File: src/rtl/fm_addr_sequencer_if.sv
// Control/address bus between the layer controller (master) and the
// feature-map address sequencer (slave).
interface fm_addr_sequencer_if #(
    parameter int W_SIZE    = 12,
    parameter int W_CHANNEL = 12,
    parameter int IFM_AW    = 16,
    parameter int OFM_AW    = 16
) ();
    logic [W_SIZE-1:0]           q_width;
    logic [W_SIZE-1:0]           q_height;
    logic [W_CHANNEL-1:0]        q_channel;
    logic [W_CHANNEL-1:0]        q_channel_out;
    logic [W_SIZE+W_CHANNEL-1:0] q_row_stride;
    logic                        q_addr_seq_start;
    logic                        q_as_mode;
    logic [IFM_AW-1:0]           q_route_offset;
    logic [W_CHANNEL-1:0]        q_route_chn_offset;
    logic                        addr_seq_done;
    logic                        as_rd_vld;
    logic [IFM_AW-1:0]           as_rd_addr;
    logic                        as_wr_vld;
    logic [OFM_AW-1:0]           as_wr_addr;

    modport master (
        output q_width, q_height, q_channel, q_channel_out, q_row_stride,
               q_addr_seq_start, q_as_mode, q_route_offset, q_route_chn_offset,
        input  addr_seq_done, as_rd_vld, as_rd_addr, as_wr_vld, as_wr_addr
    );

    modport slave (
        input  q_width, q_height, q_channel, q_channel_out, q_row_stride,
               q_addr_seq_start, q_as_mode, q_route_offset, q_route_chn_offset,
        output addr_seq_done, as_rd_vld, as_rd_addr, as_wr_vld, as_wr_addr
    );
endinterface

File: src/rtl/fm_addr_sequencer.sv
// Feature-map address sequencer: streams read/write addresses for 2x nearest
// upsample (mode 0) or route channel concatenation (mode 1), one per cycle.
module fm_addr_sequencer #(
    parameter int W_SIZE       = 12,
    parameter int W_CHANNEL    = 12,
    parameter int W_FRAME_SIZE = 2,
    parameter int Tin          = 16,
    parameter int Tout         = 16,
    parameter int IFM_AW       = 16,
    parameter int OFM_AW       = 16
) (
    input  logic               clk,
    input  logic               rstn,
    fm_addr_sequencer_if.slave bus
);
    localparam int W_CNT    = W_SIZE + 1;
    localparam int W_STRIDE = W_SIZE + W_CHANNEL;

    typedef enum logic [1:0] {IDLE, RUN, FLUSH, DONE} state_t;

    state_t state, state_nxt;

    logic                 mode_q;
    logic [W_CNT-1:0]     xlim_q, ylim_q;
    logic [W_CHANNEL-1:0] c_q, wstep_q, chn_q;
    logic [W_STRIDE-1:0]  stride_q;

    logic [W_CHANNEL-1:0] cnt_c;
    logic [W_CNT-1:0]     cnt_x, cnt_y;
    logic [IFM_AW-1:0]    row_base, pix_base;
    logic [OFM_AW-1:0]    wr_pix, wr_addr_q;
    logic                 wr_vld_q;

    logic last_c, last_x, last_y, last_elem, dims_zero;
    logic [IFM_AW-1:0] rd_cur, start_base, next_row;
    logic [OFM_AW-1:0] wr_cur;

    assign last_c    = (cnt_c == c_q - W_CHANNEL'(1));
    assign last_x    = (cnt_x == xlim_q - W_CNT'(1));
    assign last_y    = (cnt_y == ylim_q - W_CNT'(1));
    assign last_elem = last_c && last_x && last_y;
    assign dims_zero = (bus.q_width == '0) || (bus.q_height == '0) || (bus.q_channel == '0);

    // Upsample reads the zero-based input map; route reads from a programmable base.
    assign start_base = bus.q_as_mode ? bus.q_route_offset : '0;
    assign rd_cur     = pix_base + IFM_AW'(cnt_c);
    assign wr_cur     = wr_pix + OFM_AW'(chn_q) + OFM_AW'(cnt_c);
    assign next_row   = row_base + IFM_AW'(stride_q);

    always_ff @(posedge clk) begin
        // NOTE: rstn is a synchronous, active-high reset despite its name.
        if (rstn) state <= IDLE;
        else      state <= state_nxt;
    end

    // NOTE: every output of this block gets a default first so no latch is inferred.
    always_comb begin
        state_nxt         = state;
        bus.as_rd_vld     = 1'b0;
        bus.addr_seq_done = 1'b0;
        unique case (state)
            IDLE:  if (bus.q_addr_seq_start) state_nxt = dims_zero ? FLUSH : RUN;
            RUN: begin
                bus.as_rd_vld = 1'b1;
                if (last_elem) state_nxt = FLUSH;
            end
            FLUSH: state_nxt = DONE;
            DONE: begin
                bus.addr_seq_done = 1'b1;
                state_nxt         = IDLE;
            end
            default: state_nxt = IDLE;
        endcase
    end

    // The counters double as the read-address holder, so the last address
    // stays on as_rd_addr while idle.
    always_ff @(posedge clk) begin
        if (rstn) begin
            mode_q    <= 1'b0;
            xlim_q    <= '0;
            ylim_q    <= '0;
            c_q       <= '0;
            wstep_q   <= '0;
            chn_q     <= '0;
            stride_q  <= '0;
            cnt_c     <= '0;
            cnt_x     <= '0;
            cnt_y     <= '0;
            row_base  <= '0;
            pix_base  <= '0;
            wr_pix    <= '0;
            wr_addr_q <= '0;
            wr_vld_q  <= 1'b0;
        end else begin
            wr_vld_q <= (state == RUN);
            if (state == RUN) wr_addr_q <= wr_cur;

            if (state == IDLE && bus.q_addr_seq_start) begin
                mode_q   <= bus.q_as_mode;
                xlim_q   <= bus.q_as_mode ? {1'b0, bus.q_width}  : {bus.q_width, 1'b0};
                ylim_q   <= bus.q_as_mode ? {1'b0, bus.q_height} : {bus.q_height, 1'b0};
                c_q      <= bus.q_channel;
                wstep_q  <= bus.q_as_mode ? bus.q_channel_out : bus.q_channel;
                chn_q    <= bus.q_as_mode ? bus.q_route_chn_offset : '0;
                stride_q <= bus.q_row_stride;
                cnt_c    <= '0;
                cnt_x    <= '0;
                cnt_y    <= '0;
                row_base <= start_base;
                pix_base <= start_base;
                wr_pix   <= '0;
            end else if (state == RUN && !last_elem) begin
                if (!last_c) begin
                    cnt_c <= cnt_c + W_CHANNEL'(1);
                end else begin
                    cnt_c  <= '0;
                    wr_pix <= wr_pix + OFM_AW'(wstep_q);
                    if (!last_x) begin
                        cnt_x <= cnt_x + W_CNT'(1);
                        // Upsample reuses each input pixel for two output columns.
                        if (mode_q || cnt_x[0]) pix_base <= pix_base + IFM_AW'(c_q);
                    end else begin
                        cnt_x <= '0;
                        cnt_y <= cnt_y + W_CNT'(1);
                        if (mode_q || cnt_y[0]) begin
                            row_base <= next_row;
                            pix_base <= next_row;
                        end else begin
                            pix_base <= row_base;
                        end
                    end
                end
            end
        end
    end

    assign bus.as_rd_addr = rd_cur;
    assign bus.as_wr_vld  = wr_vld_q;
    assign bus.as_wr_addr = wr_addr_q;
endmodule

File: src/flat_wrapper.sv
// flat-port wrapper written by rule: the top's interface ports become plain ports
module fm_addr_sequencer_flat 
#(
    parameter int W_SIZE       = 12,
    parameter int W_CHANNEL    = 12,
    parameter int W_FRAME_SIZE = 2,
    parameter int Tin          = 16,
    parameter int Tout         = 16,
    parameter int IFM_AW       = 16,
    parameter int OFM_AW       = 16
)
  (clk, rstn, bus_q_width, bus_q_height, bus_q_channel, bus_q_channel_out, bus_q_row_stride, bus_q_addr_seq_start, bus_q_as_mode, bus_q_route_offset, bus_q_route_chn_offset, bus_addr_seq_done, bus_as_rd_vld, bus_as_rd_addr, bus_as_wr_vld, bus_as_wr_addr);
  fm_addr_sequencer_if #(.W_SIZE(W_SIZE), .W_CHANNEL(W_CHANNEL), .IFM_AW(IFM_AW), .OFM_AW(OFM_AW)) bus_i ();
  input  logic clk;
  input  logic rstn;
  input wire logic [$bits(bus_i.q_width)-1:0] bus_q_width;
  input wire logic [$bits(bus_i.q_height)-1:0] bus_q_height;
  input wire logic [$bits(bus_i.q_channel)-1:0] bus_q_channel;
  input wire logic [$bits(bus_i.q_channel_out)-1:0] bus_q_channel_out;
  input wire logic [$bits(bus_i.q_row_stride)-1:0] bus_q_row_stride;
  input wire logic [$bits(bus_i.q_addr_seq_start)-1:0] bus_q_addr_seq_start;
  input wire logic [$bits(bus_i.q_as_mode)-1:0] bus_q_as_mode;
  input wire logic [$bits(bus_i.q_route_offset)-1:0] bus_q_route_offset;
  input wire logic [$bits(bus_i.q_route_chn_offset)-1:0] bus_q_route_chn_offset;
  output wire logic [$bits(bus_i.addr_seq_done)-1:0] bus_addr_seq_done;
  output wire logic [$bits(bus_i.as_rd_vld)-1:0] bus_as_rd_vld;
  output wire logic [$bits(bus_i.as_rd_addr)-1:0] bus_as_rd_addr;
  output wire logic [$bits(bus_i.as_wr_vld)-1:0] bus_as_wr_vld;
  output wire logic [$bits(bus_i.as_wr_addr)-1:0] bus_as_wr_addr;
  assign bus_i.q_width = bus_q_width;
  assign bus_i.q_height = bus_q_height;
  assign bus_i.q_channel = bus_q_channel;
  assign bus_i.q_channel_out = bus_q_channel_out;
  assign bus_i.q_row_stride = bus_q_row_stride;
  assign bus_i.q_addr_seq_start = bus_q_addr_seq_start;
  assign bus_i.q_as_mode = bus_q_as_mode;
  assign bus_i.q_route_offset = bus_q_route_offset;
  assign bus_i.q_route_chn_offset = bus_q_route_chn_offset;
  assign bus_addr_seq_done = bus_i.addr_seq_done;
  assign bus_as_rd_vld = bus_i.as_rd_vld;
  assign bus_as_rd_addr = bus_i.as_rd_addr;
  assign bus_as_wr_vld = bus_i.as_wr_vld;
  assign bus_as_wr_addr = bus_i.as_wr_addr;
  fm_addr_sequencer #(.W_SIZE(W_SIZE), .W_CHANNEL(W_CHANNEL), .W_FRAME_SIZE(W_FRAME_SIZE), .Tin(Tin), .Tout(Tout), .IFM_AW(IFM_AW), .OFM_AW(OFM_AW)) u_core (.clk(clk), .rstn(rstn), .bus(bus_i));
endmodule
File: config.mk
export PLATFORM = ihp-sg13g2
export DESIGN_NAME = fm_addr_sequencer_flat
export DESIGN_NICKNAME = d
export VERILOG_FILES = /design/src/rtl/fm_addr_sequencer_if.sv /design/src/rtl/fm_addr_sequencer.sv /design/src/flat_wrapper.sv
export SDC_FILE = /design/constraint.sdc
export NUM_CORES = 1
export LEC_CHECK = 0
export ABC_AREA = 1
export BUFFER_PORTS_ARGS = -buffer_cell sg13g2_buf_2
export CORE_MARGIN = 22
export CORE_UTILIZATION = 60
export CTS_BUF_LIST = sg13g2_buf_4
export CTS_CLUSTER_DIAMETER = 80
export DETAILED_ROUTE_END_ITERATION = 10
export PLACE_DENSITY_LB_ADDON = 0.12
export SETUP_SLACK_MARGIN = 0.1
export SLEW_MARGIN = 10
export SYNTH_ARGS = -nofsm -noshare
export SYNTH_HDL_FRONTEND = slang
export SYNTH_SLANG_ARGS = --single-unit
File: constraint.sdc
create_clock -name clk -period 2.5 [get_ports clk]
set_input_delay 0.25 -clock clk [delete_from_list [all_inputs] [get_ports clk]]
set_output_delay 0.25 -clock clk [all_outputs]
set_load 0.01 [all_outputs]
==> results.md, run 1 <==
* WHS at 0.0470 ns
* Via count at 12349
* FP Rows at 50
* Final setup fails at 6
* Synthesized area at 0.0221 mm²
* Most frequent cells in the layout: 292 x nand2_1, 185 x inv_1, 184 x tiehi, 172 x dfrbpq_1, 170 x buf_1
* Nature of the critical path endpoint: primary output
* Gate power share at 18.5%
* Share of cells above drive strength 1 at 18.0%
* Mean Syn Cell Area at 13.4 µm²
* Max Fclk at 0.358 GHz
* Worst Skew at 0.0200 ns
* Die area at 0.0556 mm²
* H-tree Lvls at 5
* Worst path slowest cell: dfrbpq_1
* DR vias/cell at 5.61
* Sw Pwr at 1610 µW
* All-layer global routing usage at 11.0%
* Final ANT Viol Nets at 0
* Commonest non-fill, non-tap cell in the layout: nand2_1
* Antenna cells at 0
* CTS root buf: buf_4
* Worst-Skew Late Latency at 0.41 ns
* Inserted Clock Buffers at 49
* Clk buf depth at 3
* Congestion Overflow GR at 0
* Avg WL per Cell at 22.4 µm
* CP arrival at 2.54 ns
* Seq/Total Area, Yosys at 40.8%
* Buffers added on ports at 130
* Slew headroom at 82.1%
* MaxCap Viol Count at 0
* Final HPWL DP at 36.9 mm
* Worst path cell trace: buf_2 > a21oi_2 > a21oi_2 > a21oi_2 > buf_1 > buf_1 > buf_2 > buf_2 > buf_2 > buf_2 > buf_2 > buf_2 > buf_2 > buf_2 > buf_2 > buf_1 > buf_1 > buf_1 > buf_2 > buf_8 > buf_8 > buf_8 > xnor2_1 > buf_2
* Num Clock Sinks at 184
* Metal4 wire len at 2.60 mm
* Max-fanout violation count at 1
* Area of the multi-input gates at 0.0119 mm²
* Register share of total power at 60.9%
* Initial Util at 61.0%
* Gpl congestion at 0.534
* CTS tree: done
* Peak supply drop at 7.35 mV
* Number of global-route vias before repair at 11644
* RSZ-0062 raised after global routing: yes
* P&R area growth vs syn at 26.0%
* DRT iter0 DRCs at 814
* Nets at 2300
* Max incr delay on CP at 0.20 ns
* Tightest Pin Transition at 0.449 ns
* Status: finished with violations
* Final Hold Viols at 0
* Antenna violations before repair at 0
* Failing checks: fanout limit, setup timing
* Crit Path Class: reg -> out
* Worst setup margin at -0.294 ns
* Place WS at 0.0124 ns
* Drt pass-1 iters at 7
* Wl on Metal2 at 26.6 mm
* Largest net degree at the start of global routing at 17
* Min Tclk post-route at 2.79 ns
* Yosys reg bits at 184
* Fillers at 1682
* Post-Synthesis Cells at 1651
* Crit path max-delay family: buffers and inverters
* Die width at 236 µm
* Clock-pin slew on the worst setup and hold paths at 0.06 ns
* DRC viols at 0
* Routed WL at 49.4 mm
* Slew Limit Fails at 0
* CP max FO at 7
* Worst hold path class: in -> reg
* Lkg Pwr at 0.674 µW
* Pint at 5520 µW
* CP required at 2.25 ns
* N_taps at 0
* Most used cell, CP: buf_2
* DR WL Metal3 at 20.2 mm
* WP buf/inv at 20
* Startpoint types: flop
* First-pass GRT wire length at 73.2 mm
* Post-synth cell types at 34
* DR top layer: Metal5
* Period utilization at 112%
* Ys Warns at 1
* FF+latch area at 0.00904 mm²
* Clk pwr share at 20.6%
* Pwr/cell area at 256 mW/mm²
* Core Area at 0.0362 mm²
* Die Span Y at 236 µm
* # IOs at 139
* Net Sw Frac at 22.5%
==> area by class of cell <==
cell class / instances / share of cell area (%)
Tie cell: 184 / 4.80
Multi-Input combinational cell: 1203 / 42.6
Inverter: 189 / 3.90
Clock inverter: 8 / 0.156
Sequential cell: 184 / 32.5
Timing Repair Buffer: 385 / 13.5
Clock buffer: 49 / 2.56
==> sequential cells by signal, summed over array words and instances (netlist names), 13 cells and up <==
register / count
u_core.wr_pix: 16
u_core.stride_q: 16
u_core.row_base: 16
u_core.ylim_q: 13
u_core.bus.as_wr_addr: 16
u_core.cnt_x: 13
u_core.pix_base: 16
u_core.cnt_y: 13
u_core.xlim_q: 13
==> through the flow <==
step / power (µW) / TNS, ns / utilization [%] / cells / cell area (µm²)
2_1_floorplan: 5150 / 0 / - / 1834 / 23400
3_3_place_gp: 5480 / 0 / 68.8 / 2002 / 24900
3_5_place_dp: 5520 / 0 / 68.8 / 2002 / 24900
4_1_cts: 6980 / -0.334 / 72.1 / 2105 / 26100
5_1_grt: 7420 / -3.64 / 76.9 / 2202 / 27800
6_report: 7130 / -0.360 / 76.9 / 2202 / 27800
==> routing by layer <==
metal | track usage (%) | vias to the layer above
Metal5 | 0 | -
Metal4 | 0.278 | 2
Metal3 | 16.7 | 417
Metal2 | 28.5 | 5496
Metal1 | - | 6434
==> cells by family after synthesis <==
| kind of cell | Yosys count | synth area share [%] |
|---|---|---|
| compound gates | 356 | 15.4 |
| xor+xnor | 164 | 10.8 |
| buf+inv | 263 | 7.59 |
| flops | 184 | 40.8 |
| other cells | 1 | 0.0329 |
| simple gates | 683 | 25.4 |
==> power groups by stage <==
stage | Combinational (µW) | Sequential [µW] | Clock [µW]
3_5_place_dp | 1130 | 4390 | 0
3_3_place_gp | 1100 | 4380 | 0
5_1_grt | 1450 | 4350 | 1620
6_report | 1320 | 4340 | 1470
4_1_cts | 1150 | 4330 | 1490
2_1_floorplan | 791 | 4360 | 0
==> timing repair <==
action | CTS | global route
endpoints found under the hold margin | 0 | 23
hold buffers | 0 | 21
pin swaps | 9 | 55
resized for setup | 22 | 163
setup buffers | 46 | 76
endpoints found under the setup margin | 56 | 97
cloned | 0 | 0
==> worst paths after layout <==
path | end | from | slack, ns | cells after the start
setup reg to reg | u_core.pix_base[9]$_SDFFE_PP0P_ | u_core.c_q[2]$_SDFFE_PP0P_ | 0.06 | 20
hold reg to reg | u_core.stride_q[10]$_SDFFE_PP0P_ | u_core.stride_q[10]$_SDFFE_PP0P_ | 0.30 | 2
hold / removal | u_core.stride_q[11]$_SDFFE_PP0P_ | bus_q_row_stride[11] | 0.05 | 3
setup / recovery | bus_as_rd_addr[4] | u_core.cnt_c[1]$_SDFFE_PP0P_ | -0.29 | 24
==> Yosys cell counts (all sizes together) <==
cell type	number	share of area, %
nand2	331	11
a21oi	136	5.6
a21o	14	0.80
nor2b	28	1.2
a221oi	4	0.26
nand3	83	3.4
nand4	8	0.39
nor3	34	1.6
inv	189	4.8
or2	3	0.12
xnor2	112	7.4
and2	10	0.41
nor2	127	4.4
nand3b	9	0.52
xor2	52	3.4
o21ai	142	5.8
nor4	15	0.74
nand2b	32	1.5
a22oi	60	2.9
tiehi	1	0.033
buf	74	2.8
dfrbpq	184	41
and3	3	0.17
==> worst min-delay path, stage by stage <==
cell,delay [ns]
buf_2,0.06
o21ai_1,0.09
a21oi_1,0.04
No activity file was read; power rests on OpenSTA's default activity.
==> inputs of run 2 (changes only) <==
--- a/config.mk
+++ b/config.mk
@@ -5,10 +5,9 @@
 export SDC_FILE = /design/constraint.sdc
 export NUM_CORES = 1
 export LEC_CHECK = 0
-export ABC_AREA = 1
 export BUFFER_PORTS_ARGS = -buffer_cell sg13g2_buf_2
 export CORE_MARGIN = 22
-export CORE_UTILIZATION = 60
+export CORE_UTILIZATION = 40
 export CTS_BUF_LIST = sg13g2_buf_4
 export CTS_CLUSTER_DIAMETER = 80
 export DETAILED_ROUTE_END_ITERATION = 10
==> run 2 against run 1 <==
Compared with the run above:
- the flow still finishes with violations (fanout limit, setup timing)
- setup slack better by 0.034 ns
- critical path depth down 4
- maximum frequency up 1.2%
- critical path type is now reg -> reg
- largest cell class unchanged
==> results.md, run 2 <==
* Synth top cells by count: 283 x nor2_1, 217 x buf_1, 184 x dfrbpq_1
* CP arrival at 3.06 ns (+0.52 ns)
* Startpoint types: flop
* Largest net degree at the start of global routing at 17 (unchanged)
* Commonest non-fill, non-tap cell in the layout: nor2_1
* Max-fanout violation count at 1 (unchanged)
* DR top layer: Metal5
* Nature of the critical path endpoint: flop
* Share of the synthesized area in the top cell type at 35.5% (-5.3 points)
* Synthesized area at 0.0254 mm² (+15%)
* Via count at 13252 (+7.3%)
* Avg WL per Cell at 24.5 µm (+9.0%)
* Clock-pin slew on the worst setup and hold paths at 0.05 ns (about the same)
* Worst Skew at 0.00864 ns (-0.0114 ns)
* Lkg Pwr at 2.13 µW (+220%)
* Number of global-route vias before repair at 13232 (+14%)
* Peak supply drop at 5.46 mV (-26%)
* Worst hold path class: in -> reg
* DRT iter0 DRCs at 582 (-29%)
* Layout Cells excl Fill at 2358 (+7.1%)
* Congestion Overflow GR at 0 (unchanged)
* FP Rows at 66 (+32%)
* Worst setup margin at -0.260 ns (+0.0342 ns)
* Period utilization at 110% (-1.4 points)
* Crit Path Class: reg -> reg
* CTS root buf: buf_4
* Tightest Pin Transition at 0.409 ns (-0.0397 ns)
* Seq/Total Area, Yosys at 35.5% (-5.3 points)
* Core Area at 0.0629 mm² (+74%)
* Failing checks: fanout limit, setup timing
* Gpl congestion at 0.509 (-4.8%)
* Hold Path Depth at 3 (unchanged)
* Slew Limit Fails at 0 (unchanged)
* Place WS at -0.150 ns (-0.162 ns)
* P&R area growth vs syn at 21.2%
* Top FF cell, synth: dfrbpq_1
* Wl on Metal2 at 31.2 mm (+17%)
* Mean Syn Cell Area at 13.5 µm² (+0.76%)
* Slew headroom at 83.7% (+1.6 points)
* H-tree Lvls at 5 (unchanged)
* Fillers at 3845 (+130%)
* R2R depth at 20 (unchanged)
* First-pass GRT wire length at 87.9 mm (+20%)
* Synth area leaders: dfrbpq_1 35%, xnor2_1 8.6%, nor2_1 8.1%, buf_1 6.2%, nand2_1 5.1%
* Reg2Reg Setup Slack at -0.26 ns (-0.32 ns)
* DRC viols at 0 (unchanged)
* Final HPWL DP at 45.4 mm (+23%)
* DR vias/cell at 5.62 (+0.21%)
* Post-synth top area cell: dfrbpq_1
* Die width at 296 µm (+26%)
* Final instance area at 0.0308 mm² (+11%)
* Antenna cells at 0 (unchanged)
* N_taps at 0 (unchanged)
* Num Clock Sinks at 184 (unchanged)
* DR WL Metal3 at 25.1 mm (+24%)
* Pwr/cell area at 229 mW/mm² (-10%)
* Antenna violations before repair at 0 (unchanged)
* Yosys reg bits at 184 (unchanged)
* Buffers added on ports at 130 (unchanged)
* Placed cells at 2175 (+8.6%)
* Post-synth cell types at 35 (+2.9%)
* Die Span Y at 296 µm (+26%)
* Min Tclk post-route at 2.76 ns (-0.0342 ns)
* Clk buf depth at 3 (unchanged)
* Die area at 0.0877 mm² (+58%)
* Dpl cell area at 0.0278 mm² (+12%)
* Inserted Clock Buffers at 49 (unchanged)
* Max Fclk at 0.362 GHz (+1.2%)
* Most frequent cells in the layout: 254 x nor2_1, 230 x buf_1, 184 x tiehi, 180 x buf_2, 179 x dfrbpq_1
* Initial Util at 40.4% (-21 points)
* Final Hold Viols at 0 (unchanged)
* Ys Warns at 1 (unchanged)
* MaxCap Viol Count at 0 (unchanged)
* Final ANT Viol Nets at 0 (unchanged)
* Post-Synthesis Cells at 1885 (+14%)
* Share of cells above drive strength 1 at 15.4% (-2.6 points)
* Total Power at 7070 µW (-0.89%)
* # IOs at 139 (unchanged)
* Final setup fails at 15 (+9)
* Worst-Skew Late Latency at 0.42 ns (about the same)
* RSZ-0062 raised after global routing: yes
* Status: finished with violations
* CP max FO at 5 (-2)
* Nets at 2456 (+6.8%)
* Drt pass-1 iters at 5 (-2)
* CP required at 2.80 ns (+0.55 ns)
* Count leader, synth: nor2_1
* Setup TNS at -2.69 ns (-2.33 ns)
* Metal4 wire len at 1.37 mm (-47%)
* Routed WL at 57.7 mm (+17%)
* All-layer global routing usage at 8.50% (-2.5 points)
* CTS tree: done
## run 2: changes by cell type after synthesis, sizes merged, moves of 38 or more
cell and change:
nor2 +156, o21ai -52, inv -116, xnor2 +38
mux2 +59, buf +174, nand2 -153
## run 2: final timing paths
path | startpoint | end
min | bus_q_channel[7] | u_core.c_q[7]$_SDFFE_PP0P_
min reg2reg | u_core.bus.as_wr_addr[9]$_SDFFE_PP0P_ | u_core.bus.as_wr_addr[9]$_SDFFE_PP0P_
max reg2reg | u_core.cnt_c[1]$_SDFFE_PP0P_ | u_core.bus.as_wr_addr[12]$_SDFFE_PP0P_
max | u_core.cnt_c[1]$_SDFFE_PP0P_ | u_core.bus.as_wr_addr[12]$_SDFFE_PP0P_
## run 2: layout make-up
class / count / area, µm² / share of cell area, %
multi-input combinational: 1379 / 14500 / 47.0
sequential: 184 / 9020 / 29.3
timing repair buffer: 481 / 4810 / 15.6
tie: 184 / 1340 / 4.34
clock buffer: 49 / 711 / 2.31
inverter: 73 / 410 / 1.33
clock inverter: 8 / 43.5 / 0.141
## run 2: what timing repair did
| item | CTS | global route |
|---|---|---|
| resized for setup | 42 | 126 |
| pin swaps | 33 | 83 |
| hold endpoints to repair | 29 | 7 |
| hold buffers | 29 | 7 |
| setup buffers | 46 | 44 |
| endpoints found under the setup margin | 41 | 80 |
## run 2: stage by stage
| step | util [%] | hold slack (ns) |
|---|---|---|
| CTS | 47.1 | 0.00543 |
| floorplan | - | 0.278 |
| global placement | 44.2 | 0.282 |
| global route | 49.0 | 0.00562 |
| detailed placement | 44.2 | 0.288 |
| finish | 49.0 | 0.0613 |
## run 2: where the power goes
part,internal [µW],total [µW],switching (µW)
registers,4190,4300,110
clock network,729,1500,765
logic,580,1270,692
## run 2: worst max-delay path: stages, from the launching register on
cell	delay (ns)
dfrbpq_2	0.20
buf_2	0.08
buf_8	0.07
and2_1	0.08
nand4_1	0.12
buf_1	0.10
buf_1	0.08
a21o_1	0.11
and3_1	0.10
a221oi_1	0.23
nand3b_1	0.14
a22oi_1	0.11
a221oi_1	0.16
buf_2	0.15
a22oi_1	0.10
buf_1	0.09
nor4_2	0.14
mux2_1	0.21
nor4_2	0.15
xnor2_1	0.12
a21oi_1	0.07
## run 2: cells by family (layout without fill, tap and decap cells)
kind of cell / Yosys count / after routing / synth area share (%)
XOR/XNOR: 202 / 202 / 11.5
multiplexers: 59 / 59 / 4.21
AND/OR/NAND/NOR: 792 / 792 / 26.3
other: 1 / 184 / 0.0286
flip-flops: 184 / 184 / 35.5
AO/OA/AOI/OAI: 326 / 326 / 13.0
buffers and inverters: 321 / 611 / 9.40
## run 2: per-layer routing
metal / vias to the layer above / global-route usage (%)
Metal5: - / 0
Metal3: 254 / 13.6
Metal1: 7074 / -
Metal2: 5922 / 21.2
Metal4: 2 / 0.00487
==> inputs of run 3 (changes only) <==
--- a/config.mk
+++ b/config.mk
@@ -5,6 +5,7 @@
 export SDC_FILE = /design/constraint.sdc
 export NUM_CORES = 1
 export LEC_CHECK = 0
+export ABC_AREA = 1
 export BUFFER_PORTS_ARGS = -buffer_cell sg13g2_buf_2
 export CORE_MARGIN = 22
 export CORE_UTILIZATION = 40
==> run 3 against run 2 <==
Compared with the run above:
- the run still ends with fanout limit, setup timing unresolved
- final area is 7.0% lower
- clock skew is 0.0014 ns higher
- maximum frequency is 4.5% lower
- total power is 1.5% higher
- hold slack worse by 0.014 ns
- combinational power is 6% higher
- sequential share of layout area is 2.3 points higher
- first-iteration DRC count is 1.2% lower
- sequential cell count stayed put
- register-to-register slack better by 0.33 ns
- utilization is 3.9 points higher
- critical path type is now reg -> out
- largest cell class unchanged
==> results.md, run 3 (same netlist as run 1, synthesis figures left out) <==
* Die area at 0.0779 mm² (-11%)
* Register share of total power at 60.4% (-0.4 points)
* Gpl congestion at 0.522 (+2.7%)
* Worst setup margin at -0.390 ns (-0.130 ns)
* DR vias/cell at 5.35 (-4.8%)
* Max Fclk at 0.346 GHz (-4.5%)
* Congestion Overflow GR at 0 (unchanged)
* All-layer global routing usage at 8.32% (-0.18 points)
* DRT iter0 DRCs at 575 (-1.2%)
* MaxCap Viol Count at 0 (unchanged)
* Dpl cell area at 0.0249 mm² (-10%)
* Final setup fails at 14 (-1)
* Min Tclk post-route at 2.89 ns (+0.130 ns)
* Largest net degree at the start of global routing at 17 (unchanged)
* Period utilization at 116% (+5.2 points)
* Final ANT Viol Nets at 0 (unchanged)
* P&R area growth vs syn at 29.6%
* CTS tree: done
* Routed WL at 51.9 mm (-10%)
* Number of global-route vias before repair at 11807 (-11%)
* Antenna cells at 0 (unchanged)
* Pint at 5550 µW (+0.91%)
* Worst hold path class: in -> reg
* Metal4 wire len at 1.84 mm (+34%)
* Clk pwr share at 20.9% (-0.3 points)
* CP max FO at 2 (-3)
* Slew headroom at 81.3% (-2.4 points)
* Share of cells above drive strength 1 at 17.6% (+2.2 points)
* Worst path slowest cell: dfrbpq_2
* Worst-Skew Late Latency at 0.41 ns (about the same)
* Via count at 12253 (-7.5%)
* Avg WL per Cell at 22.7 µm (-7.3%)
* Pwr/cell area at 250 mW/mm² (+9.2%)
* Sw Pwr at 1630 µW (+3.8%)
* Max incr delay on CP at 0.20 ns (-0.03 ns)
* Peak supply drop at 12.6 mV (+130%)
* Reg2Reg Setup Slack at 0.07 ns (+0.33 ns)
* CP required at 2.25 ns (-0.55 ns)
* DRC viols at 0 (unchanged)
* RSZ-0062 raised after global routing: yes
* CTS root buf: buf_4
* Core Area at 0.0541 mm² (-14%)
* Slew Limit Fails at 0 (unchanged)
* # IOs at 139 (unchanged)
* Clk buf depth at 3 (unchanged)
* Die width at 279 µm (-5.8%)
* Die Span Y at 279 µm (-5.8%)
* Failing checks: fanout limit, setup timing
* CP arrival at 2.64 ns (-0.42 ns)
* Initial Util at 40.8% (+0.39 points)
* WHS at 0.0477 ns (-0.0135 ns)
* Final HPWL DP at 38.8 mm (-15%)
* Nets at 2388 (-2.8%)
* Clock-pin slew on the worst setup and hold paths at 0.05 ns (about the same)
* Gate power share at 18.7% (+0.7 points)
* Layout Cells excl Fill at 2290 (-2.9%)
* FP Rows at 61 (-7.6%)
* Total Power at 7170 µW (+1.5%)
* Place WS at -0.0137 ns (+0.136 ns)
* Status: finished with violations
* H-tree Lvls at 5 (unchanged)
* Num Clock Sinks at 184 (unchanged)
* Startpoint types: flop
* Final instance area at 0.0286 mm² (-7.0%)
* Commonest non-fill, non-tap cell in the layout: nand2_1
* Drt pass-1 iters at 4 (-1)
* Final Hold Viols at 0 (unchanged)
* Wl on Metal2 at 27.8 mm (-11%)
* DR WL Metal3 at 22.3 mm (-11%)
* Buffers added on ports at 130 (unchanged)
* First-pass GRT wire length at 76.0 mm (-14%)
* Crit Path Class: reg -> out
* Most used cell, CP: buf_1
* DR top layer: Metal4
* Max-fanout violation count at 1 (unchanged)
* Placed cells at 2005 (-7.8%)
* Lkg Pwr at 1.72 µW (-19%)
* Inserted Clock Buffers at 49 (unchanged)
* Most frequent cells in the layout: 287 x nand2_1, 250 x buf_1, 184 x tiehi, 181 x inv_1, 171 x dfrbpq_1
* Nature of the critical path endpoint: primary output
* Net Sw Frac at 22.7% (+0.48 points)
* Antenna violations before repair at 0 (unchanged)
* N_taps at 0 (unchanged)
* Tightest Pin Transition at 0.470 ns (+0.0611 ns)
* Worst Skew at 0.0100 ns (+0.00138 ns)
==> run 3: area by class of cell <==
cell class              instances  area (µm²)
flip-flops and latches        184        9040
clock inverters                 8        43.5
repair buffers                473        4520
fillers                      3222       25500
tie cells                     184        1340
inverters                     189        1100
clock buffers                  49         711
multi-input cells            1203       11900
==> run 3: metrics by stage <==
| step | TNS (ns) | util (%) |
|---|---|---|
| finish | -2.92 | 52.9 |
| global route | -12.12 | 52.9 |
| CTS | -0.135 | 48.9 |
| detailed placement | -0.0645 | 46.1 |
| global placement | 0 | 46.1 |
| floorplan | 0 | - |
==> run 3: power by group through the flow <==
stage / logic [µW] / registers, µW / clock network [µW]
floorplan: 791 / 4360 / 0
global placement: 1130 / 4380 / 0
detailed placement: 1150 / 4380 / 0
CTS: 1180 / 4330 / 1540
global route: 1500 / 4350 / 1660
finish: 1340 / 4330 / 1500
==> run 3: worst max-delay path, delay by kind of cell, from the launching register on <==
family / cells / cell delay [ns]
buf+inv: 25 / 1.80
flops: 1 / 0.20
xor+xnor: 2 / 0.25
==> run 3: what timing repair did <==
action	CTS	global route
setup buffers	65	130
pin swaps	22	59
gates resized for setup	26	175
hold endpoints to repair	9	29
hold buffers	9	24
endpoints found under the setup margin	60	100
cloned	0	0
==> run 3: routing by layer <==
layer,track usage [%],vias up
Metal5,0,-
Metal4,0.167,0
Metal3,13.4,281
Metal2,20.4,5365
Metal1,-,6607
==> run 3: path summary, 6_finish.rpt <==
path / startpoint / endpoint / depth (start not counted)
worst min register to register: u_core.stride_q[10]$_SDFFE_PP0P_ / u_core.stride_q[10]$_SDFFE_PP0P_ / 2
worst max-delay path: u_core.cnt_c[1]$_SDFFE_PP0P_ / bus_as_rd_addr[1] / 27
worst max register to register: u_core.c_q[1]$_SDFFE_PP0P_ / u_core.row_base[1]$_SDFFE_PP0P_ / 21
worst min-delay path: bus_q_width[4] / u_core.xlim_q[5]$_SDFFE_PP0P_ / 3
